--- config.mk ---
export PLATFORM = ihp-sg13g2
export DESIGN_NAME = traffic_phase_ctrl
export DESIGN_NICKNAME = d
export VERILOG_FILES = /design/src/rtl/traffic_phase_ctrl_pkg.sv /design/src/rtl/traffic_phase_ctrl_tick_gen.sv /design/src/rtl/traffic_phase_ctrl.sv
export SDC_FILE = /design/constraint.sdc
export NUM_CORES = 1
export LEC_CHECK = 0
export BUFFER_PORTS_ARGS = -buffer_cell sg13g2_buf_2
export CORE_MARGIN = 30
export CORE_UTILIZATION = 59
export DETAILED_ROUTE_END_ITERATION = 7
export PLACE_DENSITY = 0.93
export SLEW_MARGIN = 30
export SYNTH_ARGS = -nofsm -noshare
export SYNTH_HDL_FRONTEND = slang
export SYNTH_HIERARCHICAL = 1
export SYNTH_SLANG_ARGS = --single-unit
--- constraint.sdc ---
create_clock -name clk -period 3.16 [get_ports clk]
set_clock_uncertainty 0.05 [all_clocks]
set_input_delay 0.948 -clock clk [delete_from_list [all_inputs] [get_ports clk]]
set_output_delay 0.948 -clock clk [all_outputs]
set_load 0.1 [all_outputs]
--- src/rtl/traffic_phase_ctrl_pkg.sv ---
// Shared phase encoding and lamp indices for the traffic controller and the
// scan display block that decodes n1/n2.
package traffic_phase_ctrl_pkg;

   typedef enum logic [2:0] {
      PH_MG    = 3'd0,
      PH_MY    = 3'd1,
      PH_SG    = 3'd2,
      PH_SY    = 3'd3,
      PH_FLASH = 3'd4,
      PH_OFF   = 3'd5
   } phase_e;

   localparam logic [2:0] LAMP_MAIN_G = 3'd0;
   localparam logic [2:0] LAMP_MAIN_Y = 3'd1;
   localparam logic [2:0] LAMP_SUB_G  = 3'd2;
   localparam logic [2:0] LAMP_SUB_Y  = 3'd3;
   localparam logic [2:0] LAMP_NONE   = 3'd5;

endpackage

--- src/rtl/traffic_phase_ctrl_tick_gen.sv ---
// Prescaler: one-cycle tick every TICK_DIV enabled clocks; clr restarts the
// count from zero and suppresses the tick.
module tick_gen #(
   parameter int TICK_DIV = 100000000
) (
   input  logic clk,
   input  logic rst,
   input  logic en,
   input  logic clr,
   output logic tick
);

   localparam int            CW   = (TICK_DIV > 1) ? $clog2(TICK_DIV) : 1;
   localparam logic [CW-1:0] LAST = CW'(TICK_DIV - 1);

   logic [CW-1:0] cnt_q, cnt_d;

   // NOTE: every output of a combinational block gets a default first, so no
   // path leaves a signal unassigned and no latch is inferred.
   always_comb begin
      cnt_d = cnt_q;
      tick  = 1'b0;
      if (clr) begin
         cnt_d = '0;
      end else if (en) begin
         if (cnt_q == LAST) begin
            cnt_d = '0;
            tick  = 1'b1;
         end else begin
            cnt_d = cnt_q + 1'b1;
         end
      end
   end

   // NOTE: state flops use non-blocking assignments only, so every flop
   // samples pre-edge values regardless of block ordering.
   always_ff @(posedge clk or posedge rst) begin
      if (rst) cnt_q <= '0;
      else     cnt_q <= cnt_d;
   end

endmodule

--- src/rtl/traffic_phase_ctrl.sv ---
// Two-road traffic-light phase controller: four-phase timed cycle with
// flashing-yellow night mode and blanked off mode, feeding the scan display.
module traffic_phase_ctrl
   import traffic_phase_ctrl_pkg::*;
#(
   parameter int TICK_DIV    = 100000000,
   parameter int MAIN_GREEN  = 30,
   parameter int MAIN_YELLOW = 3,
   parameter int SUB_GREEN   = 20,
   parameter int SUB_YELLOW  = 3
) (
   input  logic       clk,
   input  logic       rst,
   input  logic       en,
   input  logic       night,
   input  logic       off,
   output logic [6:0] main_rest_time,
   output logic [6:0] sub_rest_time,
   output logic       dis,
   output logic       non,
   output logic [2:0] n1,
   output logic [2:0] n2
);

   if (MAIN_GREEN + MAIN_YELLOW > 99 || SUB_GREEN + SUB_YELLOW > 99) begin : g_bad_time
      $error("traffic_phase_ctrl: green+yellow must not exceed 99 s");
   end
   if (TICK_DIV < 2) begin : g_bad_div
      $error("traffic_phase_ctrl: TICK_DIV must be at least 2");
   end

   localparam logic [6:0] T_MG = 7'(MAIN_GREEN);
   localparam logic [6:0] T_MY = 7'(MAIN_YELLOW);
   localparam logic [6:0] T_SG = 7'(SUB_GREEN);
   localparam logic [6:0] T_SY = 7'(SUB_YELLOW);

   phase_e     state_q, state_d;
   logic [6:0] remain_q, remain_d;
   logic       flash_q, flash_d;
   logic       tick;
   logic       pre_clr;

   tick_gen #(.TICK_DIV(TICK_DIV)) u_tick_gen (
      .clk  (clk),
      .rst  (rst),
      .en   (en),
      .clr  (pre_clr),
      .tick (tick)
   );

   always_comb begin
      state_d  = state_q;
      remain_d = remain_q;
      flash_d  = flash_q;
      pre_clr  = 1'b0;
      if (off) begin
         state_d  = PH_OFF;
         remain_d = T_MG;
         flash_d  = 1'b1;
         pre_clr  = 1'b1;
      end else if (night) begin
         if (state_q != PH_FLASH) begin
            state_d  = PH_FLASH;
            remain_d = T_MG;
            flash_d  = 1'b1;
            pre_clr  = 1'b1;
         end else if (tick) begin
            flash_d = ~flash_q;
         end
      end else if (state_q == PH_FLASH || state_q == PH_OFF) begin
         // Mode exit always restarts the cycle fresh; the old phase is lost.
         state_d  = PH_MG;
         remain_d = T_MG;
         pre_clr  = 1'b1;
      end else if (tick) begin
         if (remain_q > 7'd1) begin
            remain_d = remain_q - 7'd1;
         end else begin
            case (state_q)
               PH_MG:   begin state_d = PH_MY; remain_d = T_MY; end
               PH_MY:   begin state_d = PH_SG; remain_d = T_SG; end
               PH_SG:   begin state_d = PH_SY; remain_d = T_SY; end
               default: begin state_d = PH_MG; remain_d = T_MG; end
            endcase
         end
      end
   end

   // NOTE: the asynchronous reset covers every state flop so the cycle always
   // restarts from a known MG/full-count point, even mid-phase.
   always_ff @(posedge clk or posedge rst) begin
      if (rst) begin
         state_q  <= PH_MG;
         remain_q <= T_MG;
         flash_q  <= 1'b1;
      end else begin
         state_q  <= state_d;
         remain_q <= remain_d;
         flash_q  <= flash_d;
      end
   end

   always_comb begin
      main_rest_time = 7'd0;
      sub_rest_time  = 7'd0;
      dis            = 1'b0;
      non            = 1'b0;
      n1             = LAMP_NONE;
      n2             = LAMP_NONE;
      case (state_q)
         PH_MG: begin
            main_rest_time = remain_q;
            sub_rest_time  = remain_q + T_MY;
            n1             = LAMP_MAIN_G;
         end
         PH_MY: begin
            main_rest_time = remain_q;
            sub_rest_time  = remain_q;
            n1             = LAMP_MAIN_Y;
         end
         PH_SG: begin
            main_rest_time = remain_q + T_SY;
            sub_rest_time  = remain_q;
            n2             = LAMP_SUB_G;
         end
         PH_SY: begin
            main_rest_time = remain_q;
            sub_rest_time  = remain_q;
            n2             = LAMP_SUB_Y;
         end
         PH_FLASH: begin
            dis = 1'b1;
            if (flash_q) begin
               n1 = LAMP_MAIN_Y;
               n2 = LAMP_SUB_Y;
            end
         end
         default: non = 1'b1;
      endcase
   end

endmodule

==> impl_metrics.json, run 1 <==
{
  "slowest_delay_ns": 0.24,
  "clk_latency_ns": 0.23,
  "max_freq_ghz": 0.4224,
  "wire_per_inst_um": 23.47,
  "grtUsageTotal": 0.05552,
  "syn_area_sq_um": 4899,
  "multi_input_area_sq_um": 2576,
  "numCtsBuffers": 9,
  "yosys_warnings": 4,
  "clockRootBuffer": "buf_4",
  "fanout_violations": 0,
  "relSlewSlack": 0.8333,
  "clock-sinks": 38,
  "hold_viol": 0,
  "globalRouteOverflowTotal": 0,
  "crit_arrival_ns": 1.37,
  "nets": 387,
  "grtUsagemetal4": 0,
  "io_pins": 27,
  "worstSetupPathType": "reg2out",
  "vias_per_cell": 6.534,
  "outcome": "finished, final reports clean",
  "die_x_um": 151.1,
  "powerDensity_nw_per_um2": 211.5,
  "regArea_sq_um": 1862,
  "rsz0062_at_grt": "false",
  "synth.distinct_cells": 36,
  "p_leak_uw": 0.2158,
  "yosysSeqAreaShare": 0.3800,
  "stdcell_area_sq_um": 5124,
  "crit_fanout": 7,
  "fin_crit_ns": 2.367,
  "ctsHoldBuffers": 0,
  "slowest_stage": "dfrbpq_1",
  "htree_num_levels": 3,
  "clockBufferDepth": 2,
  "core_area_sq_um": 8230,
  "syn_nets": 346,
  "firstDrtPassIters": 4,
  "crit_path_start_kind": "flip-flop",
  "syn_to_final_growth_pct": 4.593,
  "required_ns": 2.16,
  "numPortBuffers": 25,
  "place_area_sq_um": 4982,
  "hold_slack_ns": 0.2780,
  "route.detailed.drc": 0,
  "dieArea_sq_um": 22840,
  "final.fill_count": 426,
  "cts_resized": 0,
  "grt-busiest-layer": "Metal2",
  "dr.first_iter.drc_count": 283,
  "first_global_vias": 2348,
  "cts_setup_buffers": 0,
  "period_share": 0.7491,
  "antenna_found_initial": 0,
  "crit_chain": "nor2b_2 > nor4_2 > nand3_1 > xnor2_1 > and2_1 > buf_2",
  "synth_seq_cells": 38,
  "wirelength_um": 8967,
  "die_y_um": 151.1,
  "taps": 0,
  "use_metal3": 0.07168,
  "num_vias": 2496,
  "setup_violations": 0,
  "dp_hpwl_um": 7179,
  "diodes": 0,
  "grt_max_degree": 9,
  "hold_path_class": "reg2reg",
  "setup_tns_ns": 0,
  "cts_tree": "built",
  "start_util": 0.5952,
  "slew_violations": 0,
  "syn_inst": 341,
  "avgSynthCellArea_sq_um": 14.37,
  "ant_nets": 0,
  "grt_pass1_wl_um": 14320,
  "critical_path.endpoint_type": "output pin",
  "drv_cap": 0,
  "gp_congestion": 0.5117,
  "rows": 24,
  "clkTransAtPathRegs_ns": 0.04,
  "tightest_slew_ns": 0.4179,
  "grtUsagemetal2": 0.1614,
  "peakVddDrop_v": 0.002694,
  "final_layout_size_suffix_gt1_frac": 0.1204
}
## per-layer routing
| metal | up-vias | wire length, um |
|---|---|---|
| Metal1 | 1275 | - |
| Metal2 | 1103 | 4882 |
| Metal3 | 116 | 3451 |
| Metal4 | 2 | 629 |
| Metal5 | - | 3 |
## state kept, by name (all words and copies together), names as in the netlist
| name | count |
|---|---|
| state_q | 3 |
| flash_q | 1 |
| remain_q | 7 |
| u_tick_gen/cnt_q | 27 |
## cell usage after synthesis, drive strengths merged
cell type   n  area, sq um
nor2       51        370.1
a21oi      15        147.0
and3        2        25.40
tielo       1        7.258
nand4      17        185.1
nand2b      8        78.02
dfrbpq     38         1862
buf        21        332.0
or2         3        27.22
and2       11        99.79
o21ai      12        108.9
nand2      23        166.9
and4        9        134.3
xnor2      11        159.7
a21o        5        65.32
nand3      26        235.9
nor3       17        161.5
nor2b      10        97.98
nor4        9        119.8
inv        22        121.6
a22oi       7        75.94
nand3b      6        76.20
or3         3        38.10
or4         2        29.03
xor2       12        174.2
## cells in the final DEF (no fill, tap or decap), types with 12 or more instances in the layout
cell / netlist / layout
a21oi_1: 13 / 13
xor2_1: 12 / 12
nand3_1: 26 / 26
dfrbpq_1: 38 / 38
buf_1: 10 / 26
o21ai_1: 12 / 12
buf_2: 3 / 25
nand4_1: 17 / 17
inv_1: 21 / 23
nand2_1: 23 / 23
nor3_1: 16 / 16
nor2_1: 51 / 51
## layout make-up
type	instances	share of cell area
Clock inverter	2	0.002125
Sequential cell	38	0.3633
Tie cell	1	0.001416
Inverter	22	0.02373
Timing Repair Buffer	51	0.08109
Clock buffer	9	0.02550
Multi-Input combinational cell	259	0.5028
## critical path, delay by kind of cell (launching register included)
kind                   cells  cell delay (ns)
XOR/XNOR                   1             0.09
buffers and inverters      1             0.21
flip-flops                 1             0.24
AND/OR/NAND/NOR            4             0.61
## worst paths after layout
path,to,start,slack [ns],cells after the start
max,sub_rest_time[6],remain_q[1],0.79,6
min,u_tick_gen/cnt_q[26],u_tick_gen/cnt_q[26],0.28,2
max reg2reg,remain_q[4],state_q[2],0.91,11
min reg2reg,u_tick_gen/cnt_q[26],u_tick_gen/cnt_q[26],0.28,2
max in group asynchronous,u_tick_gen/cnt_q[13],rst,1.79,3
min in group asynchronous,flash_q,rst,0.95,2
## stage by stage
| stage | setup slack (ns) | std cells | util | power, uW |
|---|---|---|---|---|
| floorplan | 0.6024 | 341 | - | 844.6 |
| global placement | 0.7615 | 371 | 0.6054 | 879.5 |
| detailed placement | 0.6228 | 371 | 0.6054 | 884.5 |
| CTS | 0.7527 | 382 | 0.6226 | 1089 |
| global route | 0.6584 | 382 | 0.6226 | 1116 |
| finish | 0.7928 | 382 | 0.6226 | 1083 |
## cells by family (layout without fill, tap and decap cells)
group / count (synthesis) / after routing / share of synthesized area
compound gates: 39 / 39 / 0.08106
xor+xnor: 23 / 23 / 0.06815
buf+inv: 43 / 84 / 0.09260
flops: 38 / 38 / 0.3800
other cells: 1 / 1 / 0.001482
simple gates: 197 / 197 / 0.3767
## power breakdown
| part | internal [uW] | switching (uW) |
|---|---|---|
| clock network | 106 | 101 |
| logic | 47.8 | 171 |
| registers | 654 | 3.48 |
| total | 808 | 275 |
No activity file was read; power rests on OpenSTA's default activity.
==> run 2, diff against run 1 <==
==> constraint.sdc (replaced) <==
create_clock -name clk -period 2.4 [get_ports clk]
set_clock_uncertainty 0.05 [all_clocks]
set_input_delay 0.72 -clock clk [delete_from_list [all_inputs] [get_ports clk]]
set_output_delay 0.72 -clock clk [all_outputs]
set_load 0.1 [all_outputs]
==> impl_metrics.json, run 2 (same netlist as run 1, synthesis figures left out) <==
{
  "outcome": "finished, final reports clean",
  "worstSetupPathType": "reg2out",
  "drv_cap": 0,
  "required_ns": 1.63,
  "hold_path_class": "reg2reg",
  "setup_violations": 0,
  "slew_violations": 0,
  "gp_congestion": 0.5125,
  "powerDensity_nw_per_um2": 280.3,
  "wire_per_inst_um": 23.19,
  "grtUsagemetal2": 0.1474,
  "wirelength_um": 8880,
  "htree_num_levels": 3,
  "dr.first_iter.drc_count": 183,
  "ctsHoldBuffers": 0,
  "first_global_vias": 2341,
  "clockBufferDepth": 2,
  "final.fill_count": 440,
  "fanout_violations": 0,
  "crit_path_start_kind": "flip-flop",
  "grtUsagemetal4": 0.0004122,
  "die_x_um": 151.1,
  "clock-sinks": 38,
  "grt_max_degree": 9,
  "start_util": 0.5952,
  "dieArea_sq_um": 22840,
  "num_vias": 2543,
  "clockRootBuffer": "buf_4",
  "top_register": "u_tick_gen/cnt_q",
  "globalRouteOverflowTotal": 0,
  "die_y_um": 151.1,
  "clk_latency_ns": 0.23,
  "final_layout_size_suffix_gt1_frac": 0.1201,
  "cts_tree": "built",
  "setup_tns_ns": 0,
  "whs_path_depth": 2,
  "numPortBuffers": 25,
  "instances_no_fill": 383,
  "crit_arrival_ns": 1.38,
  "relSlewSlack": 0.8460,
  "rows": 24,
  "reg.largest.list": "u_tick_gen/cnt_q: 27 flops, remain_q: 7 flops, state_q: 3 flops",
  "peakVddDrop_v": 0.002698,
  "core_area_sq_um": 8230,
  "antenna_found_initial": 0,
  "largest_reg_flops": 27,
  "max_freq_ghz": 0.4651,
  "vias_per_cell": 6.640,
  "cts_setup_buffers": 0,
  "io_pins": 27,
  "period_share": 0.8958,
  "place_inst": 372,
  "clkTransAtPathRegs_ns": 0.04,
  "rsz0062_at_grt": "false",
  "nets": 388,
  "fin_crit_ns": 2.150,
  "grt-busiest-layer": "Metal2",
  "critical_path.endpoint_type": "output pin",
  "taps": 0,
  "layout_common_cells": "51 x nor2_1, 38 x dfrbpq_1, 27 x buf_1",
  "hold_viol": 0,
  "r2r_cells": 10,
  "use_metal3": 0.07752,
  "grt_pass1_wl_um": 14140,
  "diodes": 0,
  "p_leak_uw": 0.2123,
  "firstDrtPassIters": 4,
  "final_common_cell": "nor2_1",
  "route.detailed.drc": 0,
  "dp_hpwl_um": 6882,
  "ant_nets": 0,
  "syn_to_final_growth_pct": 4.741,
  "cts_resized": 0,
  "grtUsageTotal": 0.05422,
  "numCtsBuffers": 9,
  "tightest_slew_ns": 0.3862,
  "crit_fanout": 7
}
run 2: changes by cell type in the layout (fill, tap and decap cells not counted), sizes merged:
cell and change:
buf +1
run 2: metrics by stage:
| step | hold slack (ns) | setup slack, ns | area, sq um | power, uW | utilization |
|---|---|---|---|---|---|
| after global placement | 0.2636 | 0.3111 | 4990 | 1160 | 0.6063 |
| after global routing | 0.3043 | 0.1480 | 5131 | 1481 | 0.6235 |
| after CTS | 0.2868 | 0.2398 | 5131 | 1444 | 0.6235 |
| final | 0.2848 | 0.2500 | 5131 | 1438 | 0.6235 |
| after floorplan | 0.2444 | 0.07038 | 4899 | 1112 | - |
| after detailed placement | 0.2755 | 0.1552 | 4990 | 1166 | 0.6063 |
run 2: final timing paths:
path	slack, ns	start	endpoint
max reg2reg	0.42	state_q[1]	remain_q[4]
max	0.25	remain_q[1]	sub_rest_time[6]
min reg2reg	0.28	u_tick_gen/cnt_q[21]	u_tick_gen/cnt_q[21]
min	0.28	u_tick_gen/cnt_q[21]	u_tick_gen/cnt_q[21]
min in group asynchronous	0.72	rst	state_q[0]
max in group asynchronous	1.23	rst	u_tick_gen/cnt_q[24]
run 2: worst max-delay path, stage by stage, from the launching register on:
cell and delay (ns):
dfrbpq_1 0.23, nor2b_2 0.15, nor4_2 0.22, nand3_1 0.15, xnor2_1 0.09, and2_1 0.10
buf_2 0.21
run 2: per-layer routing:
metal   vias up  wire length, um
Metal5        -                3
Metal4        2              339
Metal3       78             3701
Metal2     1181             4835
Metal1     1282                -
run 2: layout make-up:
| class | instances | area [sq um] | share of cell area |
|---|---|---|---|
| clock buffers | 9 | 130.6 | 0.02546 |
| clock inverters | 2 | 10.89 | 0.002122 |
| inverters | 22 | 121.6 | 0.02369 |
| multi-input cells | 259 | 2576 | 0.5021 |
| flip-flops and latches | 38 | 1862 | 0.3628 |
| tie cells | 1 | 7.258 | 0.001414 |
| repair buffers | 52 | 422.8 | 0.08239 |
run 2: report_power, final:
group	total (uW)	internal, uW	switching (uW)
Clock	283	140	143
Combinational	289	63.2	226
Sequential	866	861	4.70
Total	1440	1060	374
